[src/rtl/memarb_pkg.sv]
// Shared definitions for the IF/LS memory port arbiter: FSM state encoding
// and the meaning of the mux select bit.
package memarb_pkg;

    typedef enum logic [2:0] {
        IDLE    = 3'd0,
        REQ_IF  = 3'd1,
        REQ_LS  = 3'd2,
        WAIT_IF = 3'd3,
        WAIT_LS = 3'd4
    } state_e;

    localparam logic SEL_IF = 1'b0;
    localparam logic SEL_LS = 1'b1;

endpackage

[src/rtl/mux2to1Nbit.sv]
// N-bit 2:1 mux used to steer one field (address, write data or byte
// enables) from either the fetch side or the load/store side onto the port.
module mux2to1Nbit
    import memarb_pkg::*;
#(
    parameter int N = 32
) (
    input  logic         sel,
    input  logic [N-1:0] in0,
    input  logic [N-1:0] in1,
    output logic [N-1:0] out_y
);

    assign out_y = (sel == SEL_LS) ? in1 : in0;

endmodule

[src/rtl/mem_port_arbiter.sv]
// Shares one single-ported memory between the fetch stage (IF) and the
// load/store stage (LS), one transaction at a time:
// arbitrate -> issue (wait for mem_ready) -> wait for mem_rvalid -> route.
// Build option MEM_ARB_RR_FAIR_EN: round-robin on contention using a
// last_grant flop; without it LS always wins on contention.
module mem_port_arbiter
    import memarb_pkg::*;
#(
    parameter int ADDR_W = 32,
    parameter int DATA_W = 32
) (
    input  logic                  clk,
    input  logic                  rst,
    input  logic                  if_req,
    input  logic [ADDR_W-1:0]     if_addr,
    output logic                  if_gnt,
    output logic                  if_rvalid,
    input  logic                  ls_req,
    input  logic                  ls_we,
    input  logic [ADDR_W-1:0]     ls_addr,
    input  logic [DATA_W-1:0]     ls_wdata,
    input  logic [DATA_W/8-1:0]   ls_be,
    output logic                  ls_gnt,
    output logic                  ls_rvalid,
    output logic                  mem_req,
    output logic                  mem_we,
    output logic [ADDR_W-1:0]     mem_addr,
    output logic [DATA_W-1:0]     mem_wdata,
    output logic [DATA_W/8-1:0]   mem_be,
    input  logic                  mem_ready,
    input  logic                  mem_rvalid,
    output logic [DATA_W-1:0]     rdata_o,
    input  logic [DATA_W-1:0]     mem_rdata,
    output logic                  sel,
    output logic                  busy
);

    localparam int BE_W = DATA_W / 8;

    // A fetch never writes: its side of the data/enable muxes is fixed.
    localparam logic [DATA_W-1:0] IF_WDATA = '0;
    localparam logic [BE_W-1:0]   IF_BE    = '1;

    state_e state_q, state_d;
    logic   sel_q, sel_d;
    logic   ls_wins;

`ifdef MEM_ARB_RR_FAIR_EN
    logic   last_grant_q, last_grant_d;
`endif

    // Arbitration decision used when leaving IDLE.
    always_comb begin
`ifdef MEM_ARB_RR_FAIR_EN
        // On contention, the side that was not granted last time wins.
        ls_wins = ls_req && (!if_req || (last_grant_q == SEL_IF));
`else
        // LS carries the older instruction, so it always wins contention.
        ls_wins = ls_req;
`endif
    end

    // Next-state logic and per-state strobes.
    always_comb begin
        state_d   = state_q;
        sel_d     = sel_q;
`ifdef MEM_ARB_RR_FAIR_EN
        last_grant_d = last_grant_q;
`endif
        mem_req   = 1'b0;
        mem_we    = 1'b0;
        if_gnt    = 1'b0;
        ls_gnt    = 1'b0;
        if_rvalid = 1'b0;
        ls_rvalid = 1'b0;

        unique case (state_q)
            IDLE: begin
                // sel only moves here, so it is stable for a whole transaction.
                if (ls_wins) begin
                    state_d = REQ_LS;
                    sel_d   = SEL_LS;
                end else if (if_req) begin
                    state_d = REQ_IF;
                    sel_d   = SEL_IF;
                end
            end
            REQ_IF: begin
                mem_req = 1'b1;
                if (mem_ready) begin
                    if_gnt  = 1'b1;
                    state_d = WAIT_IF;
`ifdef MEM_ARB_RR_FAIR_EN
                    last_grant_d = SEL_IF;
`endif
                end
            end
            REQ_LS: begin
                mem_req = 1'b1;
                mem_we  = ls_we;
                if (mem_ready) begin
                    ls_gnt  = 1'b1;
                    state_d = WAIT_LS;
`ifdef MEM_ARB_RR_FAIR_EN
                    last_grant_d = SEL_LS;
`endif
                end
            end
            WAIT_IF: begin
                if (mem_rvalid) begin
                    if_rvalid = 1'b1;
                    state_d   = IDLE;
                end
            end
            WAIT_LS: begin
                if (mem_rvalid) begin
                    ls_rvalid = 1'b1;
                    state_d   = IDLE;
                end
            end
            default: begin
                state_d = IDLE;
            end
        endcase
    end

    // State, select and fairness registers; reset drops any transaction.
    always_ff @(posedge clk or posedge rst) begin
        if (rst) begin
            state_q <= IDLE;
            sel_q   <= SEL_IF;
        end else begin
            state_q <= state_d;
            sel_q   <= sel_d;
        end
    end

`ifdef MEM_ARB_RR_FAIR_EN
    // Remembers which side received the most recent grant.
    always_ff @(posedge clk or posedge rst) begin
        if (rst) begin
            last_grant_q <= SEL_IF;
        end else begin
            last_grant_q <= last_grant_d;
        end
    end
`endif

    mux2to1Nbit #(.N(ADDR_W)) u_addr_mux (
        .sel   (sel_q),
        .in0   (if_addr),
        .in1   (ls_addr),
        .out_y (mem_addr)
    );

    mux2to1Nbit #(.N(DATA_W)) u_wdata_mux (
        .sel   (sel_q),
        .in0   (IF_WDATA),
        .in1   (ls_wdata),
        .out_y (mem_wdata)
    );

    mux2to1Nbit #(.N(BE_W)) u_be_mux (
        .sel   (sel_q),
        .in0   (IF_BE),
        .in1   (ls_be),
        .out_y (mem_be)
    );

    assign sel     = sel_q;
    assign busy    = (state_q != IDLE);
    assign rdata_o = mem_rdata;

endmodule

[config.mk]
export PLATFORM = ihp-sg13g2
export DESIGN_NAME = mem_port_arbiter
export DESIGN_NICKNAME = d
export VERILOG_FILES = /design/src/rtl/memarb_pkg.sv /design/src/rtl/mux2to1Nbit.sv /design/src/rtl/mem_port_arbiter.sv
export SDC_FILE = /design/constraint.sdc
export NUM_CORES = 1
export LEC_CHECK = 0
export BUFFER_PORTS_ARGS = -buffer_cell sg13g2_buf_2
export CORE_MARGIN = 20
export CORE_UTILIZATION = 27
export CTS_BUF_LIST = sg13g2_buf_8
export DETAILED_ROUTE_END_ITERATION = 12
export PLACE_DENSITY_LB_ADDON = 0.2
export SYNTH_ARGS = -nofsm -noshare
export SYNTH_HDL_FRONTEND = slang
export SYNTH_SLANG_ARGS = --single-unit
[constraint.sdc]
create_clock -name clk -period 0.8 [get_ports clk]
set_input_delay 0.08 -clock clk [delete_from_list [all_inputs] [get_ports clk]]
set_output_delay 0.08 -clock clk [all_outputs]
set_load 0.05 [all_outputs]
**Word level (Yosys, flattened, before mapping)**

Index checks and enable logic that the tools add are counted.

- Output and inout port bits: 108
- Flip-flop bits (word level): 4

- Muxes and demuxes: 19
- Reduce and logical (&&, ||, !) cells: 7
- Eq/ne operators: 8

Operators with widths:

| operator | number |
|---|---|
| $mux W32 | 2 |
| $mux W3 | 5 |
| $pmux W3 S4 | 1 |
| $mux W1 | 10 |
| $eq A3 B2 Y1 const B | 2 |
| $mux W4 | 1 |
| $ne A2 B2 Y1 const B | 2 |
| $reduce_and A4 Y1 | 1 |
| $reduce_or A2 Y1 | 2 |
| $eq A3 B1 Y1 const B | 1 |
| $eq A3 B3 Y1 const B | 1 |
| $logic_not A3 Y1 | 1 |
| $ne A3 B3 Y1 const B | 1 |
| $reduce_bool A3 Y1 | 1 |
| $ne A2 B1 Y1 const B | 1 |
| $reduce_and A2 Y1 | 1 |
| $reduce_bool A2 Y1 | 1 |

**Longest topological paths before layout**

Gate-level depths: netlist (run 1).

- Depth in word-level cells: 4
- Gate-level depth with buffers: 4

**Cells and area by module**

From an unflattened synthesis (run 1), not the netlist that was laid out.

- Cells, all modules: 146
- Area, all modules: 2371.4 um^2

By module, submodules not included:

| module | cells each | sequential area each (um^2) | area an instance (um^2) | times used |
|---|---|---|---|---|
| mux2to1Nbit at u_addr_mux ... | 36 | 0.0 | 765.7 | 2 |
| mem_port_arbiter | 70 | 196.0 | 767.5 | 1 |
| mux2to1Nbit at u_be_mux | 4 | 0.0 | 72.6 | 1 |

**Worst setup path before layout (run 1)**

Ideal clock, no wire load.

- Path kind: register to output
- Start: reg state_q[0]
- End: out mem_we
- Data required time: 0.720 ns
- Data arrival time: 0.848 ns
- Buffers on the path: 0
- Path slack: -0.128 ns
- Stages on the path, launching flop included: 4
- Cell sequence: dfrbpq_1 > inv_1 > nand2_1 > nor3_1

- Longest elaborated chain between the ends: 2

RTL lines:

| what | RTL line | source |
|---|---|---|
| from (decl) | mem_port_arbiter.sv:44 | `state_e state_q, state_d;` |
| from (signal assigned) | mem_port_arbiter.sv:133 | `state_q <= state_d;` |
| $eq A3 B2 Y1 | mem_port_arbiter.sv:77 | `unique case (state_q)` |
| $mux W1 | mem_port_arbiter.sv:77 |  |
| to (decl) | mem_port_arbiter.sv:26 | `output logic mem_we,` |

No other way between the ends.

**Worst setup path in the final report (run 1)**

- Start: reg sel_q, in the netlist sel
- End: out mem_wdata[28]

- Longest elaborated chain between the ends: 1

RTL lines:

| what | RTL line | source |
|---|---|---|
| from (decl) | mem_port_arbiter.sv:45 | `logic sel_q, sel_d;` |
| from (signal assigned) | mem_port_arbiter.sv:134 | `sel_q <= sel_d;` |
| $mux W32 | mux2to1Nbit.sv:14 | `assign out_y = (sel == SEL_LS) ? in1 : in0;` |
| to (decl) | mem_port_arbiter.sv:28 | `output logic [DATA_W-1:0] mem_wdata,` |

No other way between the ends.

==> results.cfg, run 1 <==
[global_route]
grt_overflow = 0
grt_use_total_pct = 9.260
antenna_found_initial = 0
grt_pass1_wl_um = 14110
grt_pass1_vias = 1613
grt_max_degree = 9

[critical_path]
crit_required_ps = 720
slowest_stage = dfrbpq_2
path_class = flop to output port
cpLargestDelayFamily = buffers and inverters
cp_max_fo = 7
worstPathArrival_ps = 810
cp_cell_sequence = buf_16, buf_8, buf_8, and2_1, buf_8
ff2ff_setup_slack_ps = 60
cpPeakStageDelay_ps = 210
cp_common_cell = buf_8
crit_buf_inv = 4
start_kind = flop
endpoint_kind = output port

[layout]
fillCellCount = 233
layout.cells.non_filler = 312
fin_nets = 452
layout-drive-gt1-share_pct = 86.86
multi_input_area_mm2 = 0.001297
area_growth_pct = 165.6
antenna_cells = 0
ff_latch_area_um2 = 203.2

[detailed_routing]
via_per_inst = 5.087
routed-via-count = 1587
post-route-drc-count = 0
firstDrtPassIters = 4
wl_um = 11790
antenna_left = 0
routedWlPerCell_um = 37.79
first_iter_violations = 61

[clock_tree]
clockBufferDepth = 2
cts_sinks = 4
cts_root_buf = buf_8
cts.reportedPaths.clkPinSlew_ps = 20
cts_max_level = 1
clk_latency_ps = 120
cts_tree = done
cts_buffers = 3

[timing]
finalHoldViolCount = 0
maxSlewHeadroom_pct = 95.00
whs_ps = 160.0
fin_ws_ps = -87.26
drv_fanout = 0
tightest_slew_ps = 125.4
setup_viol = 63
drv_slew = 0
clock-skew-final_ps = 0.9399
rsz0062_at_grt = yes
fin_crit_ps = 887.3
max_freq_mhz = 1127
finalCritPeriodShare_pct = 110.9

[power_and_ir_drop]
p_clk_share_pct = 4.3
p_total_uw = 8176
seq_power_share_pct = 6.4
ir_drop_mv = 21.18
powerDensity_mw_per_mm2 = 1705
pwr-share-comb_pct = 89.3
switching_share_pct = 43.96
power.leakage_uw = 0.1707
p_switching_uw = 3594
internal-power_uw = 4581

[logic_synthesis]
synth.distinct_cells = 20
synth_flop_cell = dfrbpq_1
yosysMostFrequentCell = and2_1
yosys_register_bits = 4
yosysTopAreaCell = mux2_1
syn_area_per_cell_um2 = 12.45
netlist_instances = 145
syn-cell-area_mm2 = 0.001805
syn_nets = 284
synth_top_area_share_pct = 32.16
yosysWarnings = 1
synthTopCellsByArea = mux2_1 (32%), and2_1 (17%), buf_1 (13%), dfrbpq_1 (11%), buf_8 (10%)
synth_common_cells = and2_1 (34), buf_1 (32), mux2_1 (32), buf_8 (8)
yosysSeqAreaShare_pct = 10.85

[floorplanning]
die_w_um = 121.8
coreArea_mm2 = 0.006169
num_tap_cells = 0
boundaryPins = 247
start_util_pct = 29.26
rows = 20
die_area_mm2 = 0.01483
fp.dieH_um = 121.8

[placement]
place_ws_ps = 30.53
dp_hpwl_um = 8424
gp_congestion = 0.5284
io_buffers = 182
dp.cells = 304

[run_status]
violations = negative setup slack
outcome = finished, violations left

[job]
cap_violations = 0

[min_path]
min_path_type = input port to output port
## through the flow
step / TNS (ps) / area (um2) / utilization, %
finish: -3377 / 4795 / 77.74
floorplan: -20.25 / 1938 / -
global placement: 0 / 3466 / 56.18
detailed placement: 0 / 3466 / 56.18
CTS: -2652 / 4492 / 72.82
global route: -5145 / 4795 / 77.74
## layout make-up
| cell class | instances | share of cell area [%] |
|---|---|---|
| multi-input combinational | 93 | 27.05 |
| timing repair buffer | 204 | 66.29 |
| sequential | 4 | 4.238 |
| clock buffer | 3 | 1.476 |
| inverter | 7 | 0.8324 |
| clock inverter | 1 | 0.1135 |
## layout by cell type, fill, tap and decap left out, types with 3 or more instances in the layout
master    count
and2_2       22
buf_8        81
buf_2       109
nor2_1        3
nand2b_1      4
nand2b_2      3
mux2_2       32
dfrbpq_2      4
inv_1         7
buf_16        5
nand2_2       3
nor3_2        4
buf_4         5
buf_1         7
and2_1       12
## logic make-up (layout without fill, tap and decap cells)
group	count (synthesis)	count (layout)	share of synthesized area, %
AOI/OAI and AO/OA	5	5	2.812
buffers and inverters	48	215	25.93
DFF	4	4	10.85
muxes	32	32	32.16
and+or+nand+nor	56	56	28.24
## path summary, 6_finish.rpt
path                                              from                     end  cells after the start
worst max-delay path                   sel$_DFFE_PP0P_           mem_wdata[28]                      5
worst min-delay path                     mem_rdata[21]             rdata_o[21]                      0
worst max register to register  state_q[0]$_DFFE_PP0P_  state_q[1]$_DFFE_PP0P_                      4
worst min register to register  state_q[2]$_DFFE_PP0P_  state_q[0]$_DFFE_PP0P_                      1
max in group asynchronous                          rst         sel$_DFFE_PP0P_                      2
min in group asynchronous                          rst  state_q[2]$_DFFE_PP0P_                      2
## worst register-to-register path: cells and delay by family, from the launching register on
| kind | cells | stage delay (ps) |
|---|---|---|
| AND/OR/NAND/NOR | 2 | 240 |
| buffers and inverters | 2 | 180 |
| flip-flops | 1 | 200 |
## power groups by stage
stage	registers, uW	logic [uW]	clock network (uW)
3_3_place_gp	503	5090	0
6_report	523	7300	355
5_1_grt	535	7510	371
2_1_floorplan	509	3830	0
3_5_place_dp	504	5110	0
4_1_cts	512	6560	360
## what timing repair did
action                                 CTS  global route
resized for setup                      134            33
endpoints found under the hold margin    0             0
pin swaps                                0             3
hold buffers                             0             0
setup endpoints to repair               73            76
setup buffers                            0             4
## sequential cells by signal, indices dropped and copies added (netlist names)
signal   cells
state_q      3
sel          1
## per-layer routing
metal	vias to the layer above	routed length [um]	GRT usage, %
Metal1	775	-	-
Metal2	776	7312	25.76
Metal3	36	4385	12.61
Metal4	0	94	0.3253
Metal5	-	0	0
(Power assumes the default switching activity.)
==> run 2, diff against run 1 <==
CORE_UTILIZATION = 29   (was 27)
clock period = 1.1 ns   (was 0.8 ns; I/O delays follow)
==> run 2 against run 1 <==
Net effect:
- first-iteration DRC count is 36% lower
- critical path depth is 1 lower
- power is 52% lower
- critical path type unchanged
- clock skew hardly changed
- the flow now finishes without violations
- largest power group unchanged
==> results.cfg, run 2 (synthesis results as in run 1) <==
[critical_path]
r2r_start = state_q[1]$_DFFE_PP0P_
worstRegToRegCells = 4
endpoint_kind = output port
path_class = flop to output port
cp_common_cell = buf_2
crit_required_ps = 990
setup.worst_path.start = sel$_DFFE_PP0P_
slowest_stage = dfrbpq_2
start_kind = flop
cp_cell_sequence = buf_8, buf_2, mux2_1, buf_2
worstPathArrival_ps = 890
cpPeakStageDelay_ps = 240
cp_max_fo = 8

[timing]
clock-skew-final_ps = 0.7386
final.setup.tns_ps = 0
rsz0062_at_grt = no
tightest_slew_ps = 137.0
setup_viol = 0
fin_ws_ps = 103.2
finalHoldViolCount = 0
drv_slew = 0
drv_fanout = 0
max_freq_mhz = 1003
fin_crit_ps = 996.8
finalCritPeriodShare_pct = 90.61
maxSlewHeadroom_pct = 94.54

[clock_tree]
holdBufCountCts = 0
cts_sinks = 4
cts.reportedPaths.clkPinSlew_ps = 20
cts_tree = done
cts-resized-gates = 1
postCtsSetupRepairBufs = 0
cts_root_buf = buf_8
cts_max_level = 1
cts_buffers = 3
clockBufferDepth = 2
clk_latency_ps = 120

[power_and_ir_drop]
ir_drop_mv = 11.47
switching_share_pct = 55.99
internal-power_uw = 1712
powerDensity_mw_per_mm2 = 1195
p_switching_uw = 2178
power.leakage_uw = 0.1958
seq_power_share_pct = 9.7
p_clk_share_pct = 6.4
pwr-share-comb_pct = 83.9

[global_route]
grt_pass1_vias = 1434
grt_overflow = 0
grt_max_degree = 9
grt_use_total_pct = 7.648
antenna_found_initial = 0
grt_pass1_wl_um = 11470

[placement]
gp_congestion = 0.6426
place_ws_ps = 129.4
dp_hpwl_um = 7945
io_buffers = 182

[floorplanning]
num_tap_cells = 0
fp.dieH_um = 118.9
boundaryPins = 247
die_w_um = 118.9
rows = 20
coreArea_mm2 = 0.005951
die_area_mm2 = 0.01414
start_util_pct = 30.34

[detailed_routing]
first_iter_violations = 39
wl_um = 8536
firstDrtPassIters = 4
antenna_left = 0
via_per_inst = 4.579
routedWlPerCell_um = 28.26
routed-via-count = 1383
post-route-drc-count = 0

[job]
cap_violations = 0

[layout]
fin_nets = 443
antenna_cells = 0
final_cell_mix = buf_2 (186), and2_1 (34), mux2_1 (32)
largest_register_ffs = 3
layout_commonest_cell = buf_2
area_growth_pct = 80.40
largest-register = state_q
layout-drive-gt1-share_pct = 64.57

[min_path]
worstHoldPathCells = 2
hold_start = ls_req
min_path_type = input port to flop

[run_status]
outcome = complete, no violations
[run 2: changes by cell type in the layout (fill, tap and decap cells not counted), sizes merged]
cell / delta
inv: -1
buf: -9
[run 2: power groups by stage]
stage                     Sequential (uW)  Clock [uW]  Combinational (uW)
after floorplan                       365           0                2630
after global placement                374           0                3280
after detailed placement              376           0                3280
after CTS                             376         252                3290
after global routing                  390         260                3420
final                                 376         249                3260
[run 2: per-stage QoR]
step / std cells / power, uW / instance area, um2 / hold slack [ps] / utilization (%)
after floorplan: 145 / 2996 / 1805 / 224.3 / -
after global placement: 299 / 3653 / 3182 / 220.2 / 53.48
after detailed placement: 299 / 3651 / 3182 / 220.2 / 53.48
after CTS: 302 / 3916 / 3255 / 186.2 / 54.70
after global routing: 302 / 4067 / 3257 / 192.6 / 54.73
final: 302 / 3890 / 3257 / 189.4 / 54.73
[run 2: critical path: cells and delay by family (launching register included)]
family	cells	cell delay (ps)
flops	1	240
mux	1	170
buf+inv	3	360
[run 2: routing by layer]
metal   GRT usage (%)  wire length, um  up-vias  share of wire [%]
Metal5              0                0        -                  0
Metal1              -                -      752                  -
Metal2          17.72             4210      604                 49
Metal4         0.3078               93        0                1.1
Metal3          13.16             4232       27                 50
[run 2: final cells by class]
class	count	area (um2)
clock buffer	3	70.76
fill	361	2694
inverter	7	38.10
multi-input combinational	93	1141
sequential	4	197.8
timing repair buffer	195	1809
[run 2: path summary, 6_finish.rpt]
kind / endpoint / slack, ps
min in group asynchronous: sel$_DFFE_PP0P_ / 270
min: sel$_DFFE_PP0P_ / 190
max in group asynchronous: state_q[0]$_DFFE_PP0P_ / 810
min reg2reg: state_q[1]$_DFFE_PP0P_ / 370
max: mem_addr[24] / 100
max reg2reg: sel$_DFFE_PP0P_ / 340
